--- src/rtl/uart_receiver_pkg.sv ---
// Shared UART definitions: deframing states and oversampling constants,
// also intended for the transmitter.
package uart_receiver_pkg;

  localparam int         OVERSAMPLE = 16;
  localparam logic [3:0] MID_TICK   = 4'd7;
  localparam logic [3:0] LAST_TICK  = 4'(OVERSAMPLE - 1);

  typedef enum logic [2:0] {
    ST_IDLE,
    ST_START,
    ST_DATA,
    ST_PARITY,
    ST_STOP
  } uart_state_e;

endpackage

--- src/rtl/uart_receiver_if.sv ---
// Receive-word holding register port: valid/ready handshake plus per-word flags.
interface uart_receiver_if #(parameter int DATA_BITS = 8);

  logic [DATA_BITS-1:0] rd_data;
  logic                 rd_valid;
  logic                 rd_ready;
  logic                 parity_err;
  logic                 frame_err;
  logic                 overrun_err;

  modport master (
    output rd_data, rd_valid, parity_err, frame_err, overrun_err,
    input  rd_ready
  );

  modport slave (
    input  rd_data, rd_valid, parity_err, frame_err, overrun_err,
    output rd_ready
  );

endinterface

--- src/rtl/uart_sync2.sv ---
// Two-flop synchronizer for asynchronous inputs; resets to 1 so an idle-high
// line never looks like a falling edge coming out of reset.
module uart_sync2 (
  input  logic clk,
  input  logic rst,
  input  logic d,
  output logic q
);

  logic [1:0] ff_q, ff_d;

  always_comb ff_d = {ff_q[0], d};

  always_ff @(posedge clk) begin
    if (rst) ff_q <= 2'b11;
    else     ff_q <= ff_d;
  end

  assign q = ff_q[1];

endmodule

--- src/rtl/uart_receiver.sv ---
// UART receive engine: 16x-oversampled deframer feeding a one-entry
// valid/ready holding register with parity, frame and sticky overrun flags.
//
// state  | meaning
// IDLE   | line idle, waiting for a low sample on a tick
// START  | counting to mid start bit to confirm it
// DATA   | sampling data bits LSB first at each bit centre
// PARITY | sampling the parity bit
// STOP   | sampling the stop bit, then delivering the word
module uart_receiver
  import uart_receiver_pkg::*;
#(
  parameter int DATA_BITS  = 8,
  parameter int PARITY_EN  = 0,
  parameter int PARITY_ODD = 0
) (
  input  logic clk,
  input  logic rst,
  input  logic rx_tick,
  input  logic rx_in,
  output logic busy,
  uart_receiver_if.master rd_if
);

  localparam logic [2:0] LAST_BIT = 3'(DATA_BITS - 1);
  localparam logic       ODD      = (PARITY_ODD != 0);

  logic rx_s;

  uart_sync2 u_sync (
    .clk (clk),
    .rst (rst),
    .d   (rx_in),
    .q   (rx_s)
  );

  uart_state_e          state_q, state_d;
  logic [3:0]           tick_cnt_q, tick_cnt_d;
  logic [2:0]           bit_idx_q, bit_idx_d;
  logic [DATA_BITS-1:0] shift_q, shift_d;
  logic [DATA_BITS-1:0] rd_data_q, rd_data_d;
  logic                 par_bad_q, par_bad_d;
  logic                 rd_valid_q, rd_valid_d;
  logic                 parity_err_q, parity_err_d;
  logic                 frame_err_q, frame_err_d;
  logic                 overrun_q, overrun_d;
  logic                 deliver;
  logic                 stop_bad;

  always_ff @(posedge clk) begin
    if (rst) begin
      state_q      <= ST_IDLE;
      tick_cnt_q   <= '0;
      bit_idx_q    <= '0;
      shift_q      <= '0;
      rd_data_q    <= '0;
      par_bad_q    <= 1'b0;
      rd_valid_q   <= 1'b0;
      parity_err_q <= 1'b0;
      frame_err_q  <= 1'b0;
      overrun_q    <= 1'b0;
    end else begin
      state_q      <= state_d;
      tick_cnt_q   <= tick_cnt_d;
      bit_idx_q    <= bit_idx_d;
      shift_q      <= shift_d;
      rd_data_q    <= rd_data_d;
      par_bad_q    <= par_bad_d;
      rd_valid_q   <= rd_valid_d;
      parity_err_q <= parity_err_d;
      frame_err_q  <= frame_err_d;
      overrun_q    <= overrun_d;
    end
  end

  always_comb begin
    state_d      = state_q;
    tick_cnt_d   = tick_cnt_q;
    bit_idx_d    = bit_idx_q;
    shift_d      = shift_q;
    rd_data_d    = rd_data_q;
    par_bad_d    = par_bad_q;
    rd_valid_d   = rd_valid_q;
    parity_err_d = parity_err_q;
    frame_err_d  = frame_err_q;
    overrun_d    = overrun_q;
    deliver      = 1'b0;
    stop_bad     = 1'b0;

    if (rd_valid_q && rd_if.rd_ready) rd_valid_d = 1'b0;

    if (rx_tick) begin
      unique case (state_q)
        ST_IDLE: begin
          if (!rx_s) begin
            state_d    = ST_START;
            tick_cnt_d = '0;
          end
        end
        ST_START: begin
          if (tick_cnt_q == MID_TICK) begin
            tick_cnt_d = '0;
            if (!rx_s) begin
              state_d   = ST_DATA;
              bit_idx_d = '0;
              par_bad_d = 1'b0;
            end else begin
              state_d = ST_IDLE;
            end
          end else begin
            tick_cnt_d = tick_cnt_q + 4'd1;
          end
        end
        ST_DATA: begin
          if (tick_cnt_q == LAST_TICK) begin
            tick_cnt_d = '0;
            for (int i = 0; i < DATA_BITS; i++) begin
              if (i == int'(bit_idx_q)) shift_d[i] = rx_s;
            end
            if (bit_idx_q == LAST_BIT) state_d = (PARITY_EN != 0) ? ST_PARITY : ST_STOP;
            else                       bit_idx_d = bit_idx_q + 3'd1;
          end else begin
            tick_cnt_d = tick_cnt_q + 4'd1;
          end
        end
        ST_PARITY: begin
          if (tick_cnt_q == LAST_TICK) begin
            tick_cnt_d = '0;
            par_bad_d  = ((^shift_q) ^ rx_s) != ODD;
            state_d    = ST_STOP;
          end else begin
            tick_cnt_d = tick_cnt_q + 4'd1;
          end
        end
        ST_STOP: begin
          if (tick_cnt_q == LAST_TICK) begin
            tick_cnt_d = '0;
            deliver    = 1'b1;
            stop_bad   = !rx_s;
            state_d    = ST_IDLE;
          end else begin
            tick_cnt_d = tick_cnt_q + 4'd1;
          end
        end
        default: state_d = ST_IDLE;
      endcase
    end

    // A consumer read in the deliver cycle frees the slot for the new word.
    if (deliver) begin
      if (!rd_valid_q || rd_if.rd_ready) begin
        rd_data_d    = shift_q;
        parity_err_d = par_bad_q;
        frame_err_d  = stop_bad;
        rd_valid_d   = 1'b1;
      end else begin
        overrun_d = 1'b1;
      end
    end
  end

  assign rd_if.rd_data     = rd_data_q;
  assign rd_if.rd_valid    = rd_valid_q;
  assign rd_if.parity_err  = parity_err_q;
  assign rd_if.frame_err   = frame_err_q;
  assign rd_if.overrun_err = overrun_q;
  assign busy              = (state_q != ST_IDLE);

endmodule

--- src/flat_wrapper.sv ---
// flat-port wrapper written by rule: the top's interface ports become plain ports
module uart_receiver_flat import uart_receiver_pkg::*;
#(
  parameter int DATA_BITS  = 8,
  parameter int PARITY_EN  = 0,
  parameter int PARITY_ODD = 0
)
  (clk, rst, rx_tick, rx_in, busy, rd_if_rd_data, rd_if_rd_valid, rd_if_parity_err, rd_if_frame_err, rd_if_overrun_err, rd_if_rd_ready);
  uart_receiver_if #(.DATA_BITS(DATA_BITS)) rd_if_i ();
  input  logic clk;
  input  logic rst;
  input  logic rx_tick;
  input  logic rx_in;
  output logic busy;
  output wire logic [$bits(rd_if_i.rd_data)-1:0] rd_if_rd_data;
  output wire logic [$bits(rd_if_i.rd_valid)-1:0] rd_if_rd_valid;
  output wire logic [$bits(rd_if_i.parity_err)-1:0] rd_if_parity_err;
  output wire logic [$bits(rd_if_i.frame_err)-1:0] rd_if_frame_err;
  output wire logic [$bits(rd_if_i.overrun_err)-1:0] rd_if_overrun_err;
  input wire logic [$bits(rd_if_i.rd_ready)-1:0] rd_if_rd_ready;
  assign rd_if_rd_data = rd_if_i.rd_data;
  assign rd_if_rd_valid = rd_if_i.rd_valid;
  assign rd_if_parity_err = rd_if_i.parity_err;
  assign rd_if_frame_err = rd_if_i.frame_err;
  assign rd_if_overrun_err = rd_if_i.overrun_err;
  assign rd_if_i.rd_ready = rd_if_rd_ready;
  uart_receiver #(.DATA_BITS(DATA_BITS), .PARITY_EN(PARITY_EN), .PARITY_ODD(PARITY_ODD)) u_core (.clk(clk), .rst(rst), .rx_tick(rx_tick), .rx_in(rx_in), .busy(busy), .rd_if(rd_if_i));
endmodule
--- config.mk ---
export PLATFORM = ihp-sg13g2
export DESIGN_NAME = uart_receiver_flat
export DESIGN_NICKNAME = d
export VERILOG_FILES = /design/src/rtl/uart_receiver_pkg.sv /design/src/rtl/uart_receiver_if.sv /design/src/rtl/uart_sync2.sv /design/src/rtl/uart_receiver.sv /design/src/flat_wrapper.sv
export SDC_FILE = /design/constraint.sdc
export NUM_CORES = 1
export LEC_CHECK = 0
export BUFFER_PORTS_ARGS = -buffer_cell sg13g2_buf_2
export CAP_MARGIN = 20
export CORE_UTILIZATION = 53
export CTS_CLUSTER_SIZE = 5
export DETAILED_ROUTE_END_ITERATION = 10
export PLACE_DENSITY = 0.74
export SLEW_MARGIN = 20
export SYNTH_ARGS = -nofsm -noshare
export SYNTH_HDL_FRONTEND = slang
export SYNTH_SLANG_ARGS = --single-unit
--- constraint.sdc ---
create_clock -name clk -period 1.3 [get_ports clk]
set_input_delay 0.13 -clock clk [delete_from_list [all_inputs] [get_ports clk]]
set_output_delay 0.13 -clock clk [all_outputs]
set_load 0.02 [all_outputs]
### After elaboration in Yosys (flattened, before gate mapping)

Cells that the tools add are included.

| word-level totals | value |
|---|---|
| word-level logic and storage cells | 100 |
| bits of input ports | 5 |
| bits in registers | 33 |
| output and inout port bits | 13 |

| cells by class | value |
|---|---|
| mux-type cells | 30 |
| bitwise operators | 2 |
| $add $sub $neg | 2 |
| equality and inequality tests | 22 |
| reductions and logical operators | 26 |

Operator list:

| cell | number |
|---|---|
| $reduce_and 4->1 | 8 |
| $mux 3 | 10 |
| $pmux 3 s5 | 1 |
| $eq 3x3->1 const A | 4 |
| $mux 1 | 12 |
| $mux 4 | 3 |
| $pmux 4 s3 | 1 |
| $ne 2x1->1 const B | 5 |
| $reduce_xor 8->1 | 1 |
| $reduce_and 7->1 | 1 |
| $eq 2x3->1 const A | 2 |
| $eq 3x2->1 const B | 2 |
| $eq 3x3->1 const B | 2 |
| $logic_not 3->1 | 2 |
| $ne 2x2->1 const B | 3 |
| $pmux 3 s2 | 1 |
| $reduce_and 6->1 | 1 |
| $reduce_bool 3->1 | 2 |
| $reduce_and 5->1 | 1 |
| $add 4x1->4 const B | 1 |
| $eq 4x3->1 const B | 1 |
| $eq 4x4->1 const B | 1 |
| $reduce_and 2->1 | 2 |
| $reduce_bool 2->1 | 2 |
| 12 further kinds | 13 |

### Longest topological paths before layout

Gate-level depths: netlist of the first run.

| depth | value |
|---|---|
| depth in word-level cells | 5 |
| depth in mapped cells | 7 |
| gate-level depth less buffers | 5 |

### Cells and area by module

From an unflattened synthesis of the first run, not the netlist that was laid out.

| unflattened totals | value |
|---|---|
| cell total of the unflattened synthesis | 209 |
| area, all modules | 3391.1 sq um |

By module, submodules not included:

| module | cells each | sequential area each (sq um) | area each (sq um) | times used |
|---|---|---|---|---|
| uart_receiver | 204 | 1518.7 | 3267.7 | 1 |
| uart_sync2 | 5 | 98.0 | 123.4 | 1 |

### Worst setup path before layout of the first run

Ideal clock, no wire load.

| timing | value |
|---|---|
| path kind | register to register |
| start | register u_core.tick_cnt_q[3] |
| end | register u_core.shift_q[5] |
| required time | 1178 ps |
| setup time | 122 ps |
| arrival | 1089 ps |
| clock period less this slack | 1212 ps |
| path slack | 88 ps |
| path buffers | 0 |
| cell stages (with the launch flop) | 6 |
| cell sequence | dfrbpq_1 > and4_2 > nand4_1 > nor3_1 > mux2_1 > nor2b_1 |

| between the ends | value |
|---|---|
| longest elaborated chain between the ends | 2 |

Ends and longest elaborated chain:

| element | line | RTL |
|---|---|---|
| from (decl) | uart_receiver.sv:38 | `logic [3:0] tick_cnt_q, tick_cnt_d;` |
| from (signal assigned) | uart_receiver.sv:64 | `tick_cnt_q <= tick_cnt_d;` |
| $eq 4x4->1 | uart_receiver.sv:115 | `if (tick_cnt_q == LAST_TICK) begin` |
| $reduce_and 4->1 (no line) | n/a |  |
| to (signal assigned) | uart_receiver.sv:66 | `shift_q <= shift_d;` |
| to (decl) | uart_receiver.sv:40 | `logic [DATA_BITS-1:0] shift_q, shift_d;` |

Every way passes these cells.
A chain may end at the register's enable or synchronous reset.

### Worst setup path in the final report of the first run

| timing | value |
|---|---|
| start | register u_core.tick_cnt_q[3] |
| end | register u_core.shift_q[3] |

The elaborated chain is that of the path after synthesis.

==> results of run 1 <==
-- cell families (layout without fill, tap and decap cells) --
| group | after synthesis | after routing | share of synthesized area |
|---|---|---|---|
| buffers and inverters | 19 | 68 | 0.04533 |
| multiplexers | 8 | 8 | 0.04478 |
| XOR/XNOR | 9 | 9 | 0.03980 |
| flip-flops | 33 | 33 | 0.4925 |
| AND/OR/NAND/NOR | 96 | 96 | 0.2709 |
| other | 1 | 33 | 0.002211 |
| AO/OA/AOI/OAI | 36 | 36 | 0.1045 |
-- flip-flops by register name, indices dropped and copies added (netlist names) --
name	cells
u_core.state_q	3
u_core.par_bad_q	1
u_core.rd_if.rd_valid	1
u_core.tick_cnt_q	4
u_core.bit_idx_q	3
u_core.rd_if.rd_data	8
u_core.shift_q	8
u_core.u_sync.ff_q	2
u_core.rd_if.parity_err	1
u_core.rd_if.overrun_err	1
u_core.rd_if.frame_err	1
-- worst register-to-register path, stage delays in order (launching register included) --
cell,delay [ps]
dfrbpq_1,190
and4_2,220
nand4_1,140
buf_2,140
nor3_1,140
mux2_1,200
nor2b_1,70
-- final cells by class --
class	count	area, µm²
fillers	308	1965
flip-flops and latches	33	1617
multi-input cells	149	1519
repair buffers	44	362.9
tie cells	33	239.5
clock buffers	9	130.6
inverters	8	43.55
clock inverters	7	38.10
-- layer usage --
metal | up-vias | share of wire | track usage
Metal1 | 851 | - | -
Metal2 | 671 | 0.54 | 0.1684
Metal3 | 19 | 0.45 | 0.09735
Metal4 | 0 | 0.015 | 0
Metal5 | - | 0 | 0
-- how the worst min path moves through the flow --
stage                                startpoint                     to  slack [ps]  cells past startpoint
after floorplan                           rx_in  u_core.u_sync.ff_q[0]         240                      1
after global placement    u_core.u_sync.ff_q[0]  u_core.u_sync.ff_q[1]         270                      1
after detailed placement  u_core.u_sync.ff_q[0]  u_core.u_sync.ff_q[1]         270                      1
after CTS                                   rst    u_core.bit_idx_q[0]          60                      2
after global routing                      rx_in  u_core.u_sync.ff_q[0]          60                      2
final                                       rst    u_core.bit_idx_q[0]          70                      2
-- repair_timing --
action,in CTS,in global routing
pin swaps,0,2
setup buffers,0,1
setup endpoints to repair,1,18
gates resized for setup,1,3
-- synth_stat cells (2+ instances only) --
cell	number
or4_1	3
xnor2_1	8
dfrbpq_1	33
a221oi_1	2
nand2_1	28
o21ai_1	10
inv_1	8
a21oi_1	22
nand3_1	7
nor3_1	6
buf_1	8
mux2_1	7
nand2b_1	8
nor2b_1	12
nand3b_1	2
or2_1	2
nor2_1	10
nand4_1	8
or3_1	2
and4_1	2
-- through the flow --
stage / utilization / instance area (µm²) / hold slack [ps]
6_report: 0.6678 / 3950 / 71.29
4_1_cts: 0.6638 / 3926 / 63.02
3_5_place_dp: 0.6347 / 3754 / 273.1
5_1_grt: 0.6678 / 3950 / 58.10
3_3_place_gp: 0.6347 / 3754 / 269.4
2_1_floorplan: - / 3514 / 235.2
-- power by group through the flow --
stage	logic [mW]	registers, mW	clock network [mW]
2_1_floorplan	0.0585	1.39	0
5_1_grt	0.0933	1.38	0.579
3_3_place_gp	0.0785	1.39	0
6_report	0.0823	1.38	0.516
3_5_place_dp	0.0788	1.39	0
4_1_cts	0.0797	1.38	0.535
==> metrics.csv, run 1 <==
stage,metric,value,unit
run_status,status,completed,
floorplanning,Well Taps,0,
power,total leakage power,136.9,nW
synth,Synth cell types,34,
cells_and_area,nets,283,
critical_path,worst setup path start,u_core.tick_cnt_q[3],
sta,"Hold Vio Cnt, Final",0,
grt,vias in the first global route,1575,
cells_and_area,most frequent cells in the layout,"dfrbpq_1, tiehi, nand2_1, buf_1, a21oi_1",
route,via count,1541,
sta,final setup fails,0,
synth,Yosys warnings,1,
power,switching share of power,0.1541,
power,clock share of power,0.261,
power,net switching power,304.4,µW
route,drt drc,0,
sta,sum of negative setup slack,0,ps
critical_path,R2R Path End,u_core.shift_q[3],
grt,first-pass GRT wire length,9122,µm
synth,post-synth top area share,0.4925,
critical_path,Worst path depth,6,
route,DR WL Metal4,82,µm
sta,Final min period,1209,ps
cells_and_area,area growth from synthesis to layout,20.34,%
cells_and_area,Inserted Diodes,0,
critical_path,R2R Setup Slk,90,ps
sta,final worst-path setup slack,90.50,ps
critical_path,Worst Setup EP,u_core.shift_q[3],
critical_path,FF-to-FF Start,u_core.tick_cnt_q[3],
floorplanning,# IOs,18,
grt,grt ovf,0,
clock_tree,CTS Buffer Depth,2,
sta,RSZ-0062 raised after global routing,false,
clock_tree,CTS Buf Count,9,
grt,largest net degree at the start of global routing,9,
synth,"Avg Cell Area, Syn",16.25,µm²
synth,Mapped Area,0.003282,mm²
critical_path,Buf/Inv on CP,1,
synth,Synth Instances,202,
sta,worst slew pin tran,217.4,ps
route,First-pass DRT Iterations,4,
clock_tree,"CTS clk-pin slew, worst paths",40,ps
power,total power divided by cell area,500.1,mW/mm²
sta,Slew HR,0.9133,
sta,clock skew,2.518,ps
synth,Yosys reg bits,33,
route,routed wire length,5372,µm
critical_path,cell family with most CP delay,simple AND/OR/NAND/NOR gates,
worst_hold_path,min-delay worst type,in2reg,
synth,Post-synth top flop,dfrbpq_1,
floorplanning,Initial Utilization,0.5549,
critical_path,CP Capture Type,flop,
place,I/O Buffers,17,
sta,max-slew violations,0,
floorplanning,Core Box Area,0.005915,mm²
power,Internal,1.671,mW
place,final RePlAce weighted congestion,0.4382,
critical_path,Startpoint Class,flop,
route,Vias/cell,5.445,
synth,post-synth top area cell,dfrbpq_1,
route,Starting DRT DRC Count,44,
floorplanning,Die Area,0.01293,mm²
floorplanning,Chip Width,113.7,µm
cells_and_area,fraction of layout cells with a size suffix above 1,0.1307,
critical_path,CP max stage cell,and4_2,
flow_run,reported max-cap violation count,0,
grt,overall global routing resource usage,0.06432,
power,Reg power frac,0.697,
clock_tree,clock tree sinks,33,
critical_path,CP max stage delay,220,ps
critical_path,Crit path required time,1410,ps
clock_tree,hold bufs inserted after CTS,0,
cells_and_area,fin cells,283,
critical_path,arrival time at the worst endpoint,1320,ps
synth,sequential area share after synthesis,0.4925,
route,average routed wire per standard cell,18.98,µm
critical_path,crit-path cells,and4_2 -> nand4_1 -> buf_2 -> nor3_1 -> mux2_1 -> nor2b_1,
power,combinational share of power,0.042,
place,Placed Cells,266,
critical_path,Critical Path Fanout Max,6,
sta,max-fanout violation count,0,
route,post-route ant nets,0,
clock_tree,CTS root buffer,buf_4,
critical_path,critical path class,reg2reg,
critical_path,Reg2Reg Depth,6,
floorplanning,die height,113.7,µm
clock_tree,CTS tree,done,
floorplanning,Placement Rows,20,
clock_tree,H-tree depth,3,
synth,"top cells by area, synth","dfrbpq_1, nand2_1, a21oi_1",
place,pre-CTS setup slack,2.015,ps
clock_tree,Worst-Skew Late Latency,220,ps
power,Overall Power,1.975,mW
route,routed wl Metal3,2395,µm
grt,initial antenna violation count,0,
place,hpwl dp,4215,µm
route,Metal2 Wirelength,2894,µm
sta,fin crit share,0.9304,
power,VDD IR max,6326,µV
sta,maximum clock frequency,826.8,MHz
No activity file was read; power rests on OpenSTA's default activity.
==> run 2: changes to the inputs <==
--- a/config.mk
+++ b/config.mk
@@ -11,6 +11,7 @@
 export CTS_CLUSTER_SIZE = 5
 export DETAILED_ROUTE_END_ITERATION = 10
 export PLACE_DENSITY = 0.74
+export RECOVER_POWER = 25
 export SLEW_MARGIN = 20
 export SYNTH_ARGS = -nofsm -noshare
 export SYNTH_HDL_FRONTEND = slang
==> metrics.csv, run 2 (same netlist as run 1, synthesis figures left out) <==
stage,metric,value,unit
critical_path,arrival time at the worst endpoint,1320,ps
sta,max-fanout violation count,0,
cells_and_area,Inserted Diodes,0,
critical_path,cell family with most CP delay,simple AND/OR/NAND/NOR gates,
cells_and_area,most frequent cells in the layout,"dfrbpq_1, tiehi, buf_1, nand2_1, a21oi_1",
place,Placed Cells,266,
critical_path,CP max stage cell,and4_2,
place,final RePlAce weighted congestion,0.4382,
critical_path,critical path class,reg2reg,
floorplanning,Well Taps,0,
cells_and_area,area growth from synthesis to layout,19.85,%
power,total power divided by cell area,502.0,mW/mm²
critical_path,CP Capture Type,flop,
critical_path,crit-path cells,and4_2 -> nand4_1 -> buf_2 -> nor3_1 -> mux2_1 -> nor2b_1,
sta,sum of negative setup slack,0,ps
route,routed wire length,5368,µm
floorplanning,die height,113.7,µm
clock_tree,CTS Buffer Depth,2,
sta,"Hold Vio Cnt, Final",0,
critical_path,Startpoint Class,flop,
grt,initial antenna violation count,0,
worst_hold_path,hold path start,rx_in,
sta,clock skew,2.670,ps
clock_tree,CTS root buffer,buf_4,
sta,RSZ-0062 raised after global routing,false,
floorplanning,Core Box Area,0.005915,mm²
grt,grt ovf,0,
grt,largest net degree at the start of global routing,9,
route,drt drc,0,
floorplanning,Placement Rows,20,
route,post-route ant nets,0,
clock_tree,H-tree depth,3,
cells_and_area,fin cells,283,
power,Overall Power,1.975,mW
route,First-pass DRT Iterations,4,
floorplanning,# IOs,18,
cells_and_area,fraction of layout cells with a size suffix above 1,0.09894,
critical_path,Buf/Inv on CP,1,
clock_tree,Worst-Skew Late Latency,220,ps
sta,Slew HR,0.9137,
floorplanning,Chip Width,113.7,µm
cells_and_area,nets,283,
grt,vias in the first global route,1575,
sta,final setup fails,0,
worst_hold_path,min-delay worst type,in2reg,
sta,maximum clock frequency,826.8,MHz
sta,worst slew pin tran,216.3,ps
critical_path,CP max stage delay,220,ps
critical_path,worst setup path start,u_core.tick_cnt_q[3],
flow_run,reported max-cap violation count,0,
power,VDD IR max,5574,µV
run_status,status,completed,
clock_tree,clock tree sinks,33,
route,Starting DRT DRC Count,41,
place,I/O Buffers,17,
power,total leakage power,138.1,nW
clock_tree,CTS tree,done,
route,via count,1538,
clock_tree,CTS Buf Count,9,
sta,fin crit share,0.9304,
floorplanning,Initial Utilization,0.5549,
clock_tree,"CTS clk-pin slew, worst paths",40,ps
critical_path,Crit path required time,1410,ps
grt,first-pass GRT wire length,9122,µm
place,hpwl dp,4215,µm
cells_and_area,FILL cells,306,
sta,Final min period,1209,ps
floorplanning,Die Area,0.01293,mm²
grt,overall global routing resource usage,0.06432,
route,Vias/cell,5.435,
route,average routed wire per standard cell,18.97,µm
critical_path,Critical Path Fanout Max,6,
sta,max-slew violations,0,
critical_path,FF-to-FF Start,u_core.tick_cnt_q[3],
[run 2: cell types whose count changed in the layout (fill, tap and decap cells not counted)]
cell,change
buf_1,+9
buf_2,-9
[run 2: path summary, 6_finish.rpt]
check | slack (ps) | cells after the start | endpoint
setup / recovery | 90 | 6 | u_core.shift_q[3]
hold / removal | 80 | 2 | u_core.u_sync.ff_q[0]
setup reg to reg | 90 | 6 | u_core.shift_q[3]
hold reg to reg | 290 | 1 | u_core.u_sync.ff_q[1]
[run 2: stage by stage]
stage | setup WS, ps | instance area [µm²] | hold WS [ps] | utilization
4_1_cts | 43.10 | 3926 | 63.02 | 0.6638
5_1_grt | 2.269 | 3934 | 58.10 | 0.6650
6_report | 90.51 | 3934 | 75.20 | 0.6650
2_1_floorplan | 88.37 | 3514 | 235.2 | -
3_3_place_gp | 19.81 | 3754 | 269.4 | 0.6347
3_5_place_dp | 2.015 | 3754 | 273.1 | 0.6347
[run 2: layout make-up]
cell class / count / area [µm²] / share of cell area
repair buffers: 44 / 346.6 / 0.08810
clock inverters: 7 / 38.10 / 0.009686
multi-input cells: 149 / 1519 / 0.3861
clock buffers: 9 / 130.6 / 0.03321
flip-flops and latches: 33 / 1617 / 0.4110
tie cells: 33 / 239.5 / 0.06089
inverters: 8 / 43.55 / 0.01107
[run 2: where the power goes]
group | switching [mW] | internal (mW)
Sequential | 0.00372 | 1.37
Combinational | 0.0537 | 0.0281
Clock | 0.247 | 0.269
[run 2: repair_timing]
action                                  CTS  global route
endpoints found under the hold margin     0             0
cloned                                    0             0
pin swaps                                 0             2
hold buffers                              0             0
setup buffers                             0             1
endpoints found under the setup margin    1            18
gates resized for setup                   1             3
[run 2: metal layers]
| metal | routed length [µm] | vias up | GRT usage |
|---|---|---|---|
| Metal1 | - | 850 | - |
| Metal2 | 2884 | 667 | 0.1684 |
| Metal3 | 2392 | 21 | 0.09735 |
| Metal4 | 91 | 0 | 0 |
| Metal5 | 0 | - | 0 |
==> run 3: changes to the inputs <==
--- a/config.mk
+++ b/config.mk
@@ -5,12 +5,13 @@
 export SDC_FILE = /design/constraint.sdc
 export NUM_CORES = 1
 export LEC_CHECK = 0
+export ABC_AREA = 1
 export BUFFER_PORTS_ARGS = -buffer_cell sg13g2_buf_2
 export CAP_MARGIN = 20
-export CORE_UTILIZATION = 53
+export CORE_UTILIZATION = 62
 export CTS_CLUSTER_SIZE = 5
 export DETAILED_ROUTE_END_ITERATION = 10
-export PLACE_DENSITY = 0.74
+export PLACE_DENSITY = 0.86
 export RECOVER_POWER = 25
 export SLEW_MARGIN = 20
 export SYNTH_ARGS = -nofsm -noshare
==> constraint.sdc (replaced) <==
create_clock -name clk -period 1.57 [get_ports clk]
set_input_delay 0.157 -clock clk [delete_from_list [all_inputs] [get_ports clk]]
set_output_delay 0.157 -clock clk [all_outputs]
set_load 0.02 [all_outputs]
==> metrics.csv, run 3 <==
stage,metric,value,unit
synth,most frequent cell after synthesis,inv_1,
worst_hold_path,Hold Crit Endpoint,u_core.u_sync.ff_q[0],
route,post-route ant nets,0,
place,final RePlAce weighted congestion,0.4518,
floorplanning,die height,106.1,µm
synth,Mapped Area,0.003132,mm²
clock_tree,CTS tree,done,
power,VDD IR max,5839,µV
clock_tree,Worst-Skew Late Latency,220,ps
place,hpwl dp,3557,µm
sta,clock skew,3.052,ps
worst_hold_path,hold path start,rx_in,
cells_and_area,fin cells,285,
cells_and_area,nets,285,
sta,max-fanout violation count,0,
critical_path,R2R Path End,u_core.rd_if.rd_data[7],
critical_path,critical path class,reg2reg,
synth,Synth cell types,21,
clock_tree,hold bufs inserted after CTS,0,
route,Vias/cell,5.039,
route,drt drc,0,
power,total power divided by cell area,464.7,mW/mm²
synth,"top cells by area, synth","dfrbpq_1, a21oi_1, nand2_1",
clock_tree,post_cts resized,0,
floorplanning,Placement Rows,18,
cells_and_area,area growth from synthesis to layout,17.50,%
clock_tree,Post-CTS Setup Bufs,0,
clock_tree,CTS Buffer Depth,2,
critical_path,crit-path cells,nor2_1 -> nand2_1 -> nor3_2 -> nand2_2 -> buf_1 -> buf_1 -> a21oi_1,
clock_tree,CTS Buf Count,9,
grt,initial antenna violation count,0,
synth,Synth Instances,217,
synth,post-synth top area share,0.5162,
flow_run,reported max-cap violation count,0,
synth,Post-synth top flop,dfrbpq_1,
route,via count,1436,
floorplanning,Initial Utilization,0.6523,
synth,Commonest cells post-synth,"inv_1, dfrbpq_1, a21oi_1",
route,routed wire length,4579,µm
critical_path,R2R Setup Slk,350,ps
cells_and_area,Inserted Diodes,0,
critical_path,"most used cell, CP",buf_1,
critical_path,CP max stage cell,dfrbpq_1,
sta,max-slew violations,0,
sta,final setup fails,0,
critical_path,Reg2Reg Depth,7,
grt,largest net degree at the start of global routing,9,
critical_path,CP Capture Type,flop,
sta,worst slew pin tran,224.9,ps
synth,post-synth top area cell,dfrbpq_1,
critical_path,arrival time at the worst endpoint,1310,ps
grt,first-pass GRT wire length,7689,µm
floorplanning,# IOs,18,
grt,vias in the first global route,1446,
floorplanning,Well Taps,0,
synth,sequential area share after synthesis,0.5162,
synth,Yosys reg bits,33,
sta,RSZ-0062 raised after global routing,false,
critical_path,Critical Path Fanout Max,7,
critical_path,CP max stage delay,220,ps
route,Starting DRT DRC Count,52,
critical_path,Startpoint Class,flop,
floorplanning,Die Area,0.01125,mm²
place,I/O Buffers,17,
cells_and_area,most frequent cells in the layout,"inv_1, dfrbpq_1, tiehi, a21oi_1, nand2_1",
power,total leakage power,78.14,nW
cells_and_area,fraction of layout cells with a size suffix above 1,0.09474,
clock_tree,clock tree sinks,33,
route,average routed wire per standard cell,16.07,µm
run_status,status,completed,
critical_path,Crit path required time,1660,ps
sta,"Hold Vio Cnt, Final",0,
clock_tree,CTS root buffer,buf_4,
synth,"Avg Cell Area, Syn",14.43,µm²
critical_path,FF-to-FF Start,u_core.state_q[1],
sta,fin crit share,0.7779,
worst_hold_path,worst hold stages,2,
sta,maximum clock frequency,818.8,MHz
worst_hold_path,min-delay worst type,in2reg,
sta,Slew HR,0.9103,
clock_tree,"CTS clk-pin slew, worst paths",40,ps
route,First-pass DRT Iterations,4,
place,Placed Cells,269,
synth,Yosys warnings,1,
grt,grt ovf,0,
floorplanning,Chip Width,106.1,µm
floorplanning,Core Box Area,0.004801,mm²
sta,sum of negative setup slack,0,ps
sta,Final min period,1221,ps
grt,overall global routing resource usage,0.06268,
clock_tree,H-tree depth,3,
cells_and_area,"most common cell after layout, fill and taps aside",inv_1,
## run 3: logic make-up after synthesis
group / Yosys count / synth area share
compound gates: 52 / 0.1506
xor+xnor: 6 / 0.02781
buf+inv: 44 / 0.08401
other cells: 1 / 0.002317
simple gates: 81 / 0.2190
flops: 33 / 0.5162
## run 3: worst max-delay path: cells and delay by family (launching register included)
kind            cells  cell delay (ps)
simple gates        4              540
buf+inv             2              260
compound gates      1               80
flops               1              220
## run 3: metrics by stage
step                      hold slack [ps]  worst slack [ps]  instance area (µm²)  total power [mW]    util
final                               100.1             348.7                 3680             1.710  0.7664
after global routing                91.72             225.1                 3680             1.770  0.7664
after CTS                           76.00             359.6                 3698             1.720  0.7702
after detailed placement            264.2             375.1                 3529             1.295  0.7351
after global placement              257.9             440.6                 3529             1.293  0.7351
after floorplan                     252.6             597.1                 3364             1.265       -
## run 3: power by group
group | switching (mW) | internal, mW
Combinational | 0.0792 | 0.0391
Sequential | 0.0115 | 1.15
Clock | 0.204 | 0.223
Total | 0.294 | 1.42
## run 3: final cells by class
| type | count | area, µm² |
|---|---|---|
| Fill cell | 245 | 1121 |
| Clock buffer | 9 | 130.6 |
| Clock inverter | 7 | 38.10 |
| Timing Repair Buffer | 26 | 201.4 |
| Inverter | 38 | 208.7 |
| Multi-Input combinational cell | 139 | 1245 |
| Sequential cell | 33 | 1617 |
| Tie cell | 33 | 239.5 |
## run 3: how the worst max path moves through the flow
| stage | startpoint | end | depth (start not counted) |
|---|---|---|---|
| 4_1_cts | u_core.state_q[0] | u_core.rd_if.rd_data[6] | 7 |
| 3_3_place_gp | u_core.state_q[0] | u_core.rd_if.rd_data[3] | 7 |
| 6_report | u_core.state_q[1] | u_core.rd_if.rd_data[7] | 7 |
| 3_5_place_dp | u_core.state_q[0] | u_core.rd_if.rd_data[6] | 7 |
| 5_1_grt | u_core.state_q[0] | u_core.rd_if.rd_data[3] | 7 |
| 2_1_floorplan | u_core.state_q[1] | u_core.tick_cnt_q[3] | 9 |
## run 3: layer usage
| layer | track usage | wire [µm] | vias to the layer above |
|---|---|---|---|
| Metal5 | 0 | 0 | - |
| Metal4 | 0 | 81 | 0 |
| Metal3 | 0.09561 | 1928 | 15 |
| Metal2 | 0.1635 | 2570 | 610 |
| Metal1 | - | - | 811 |
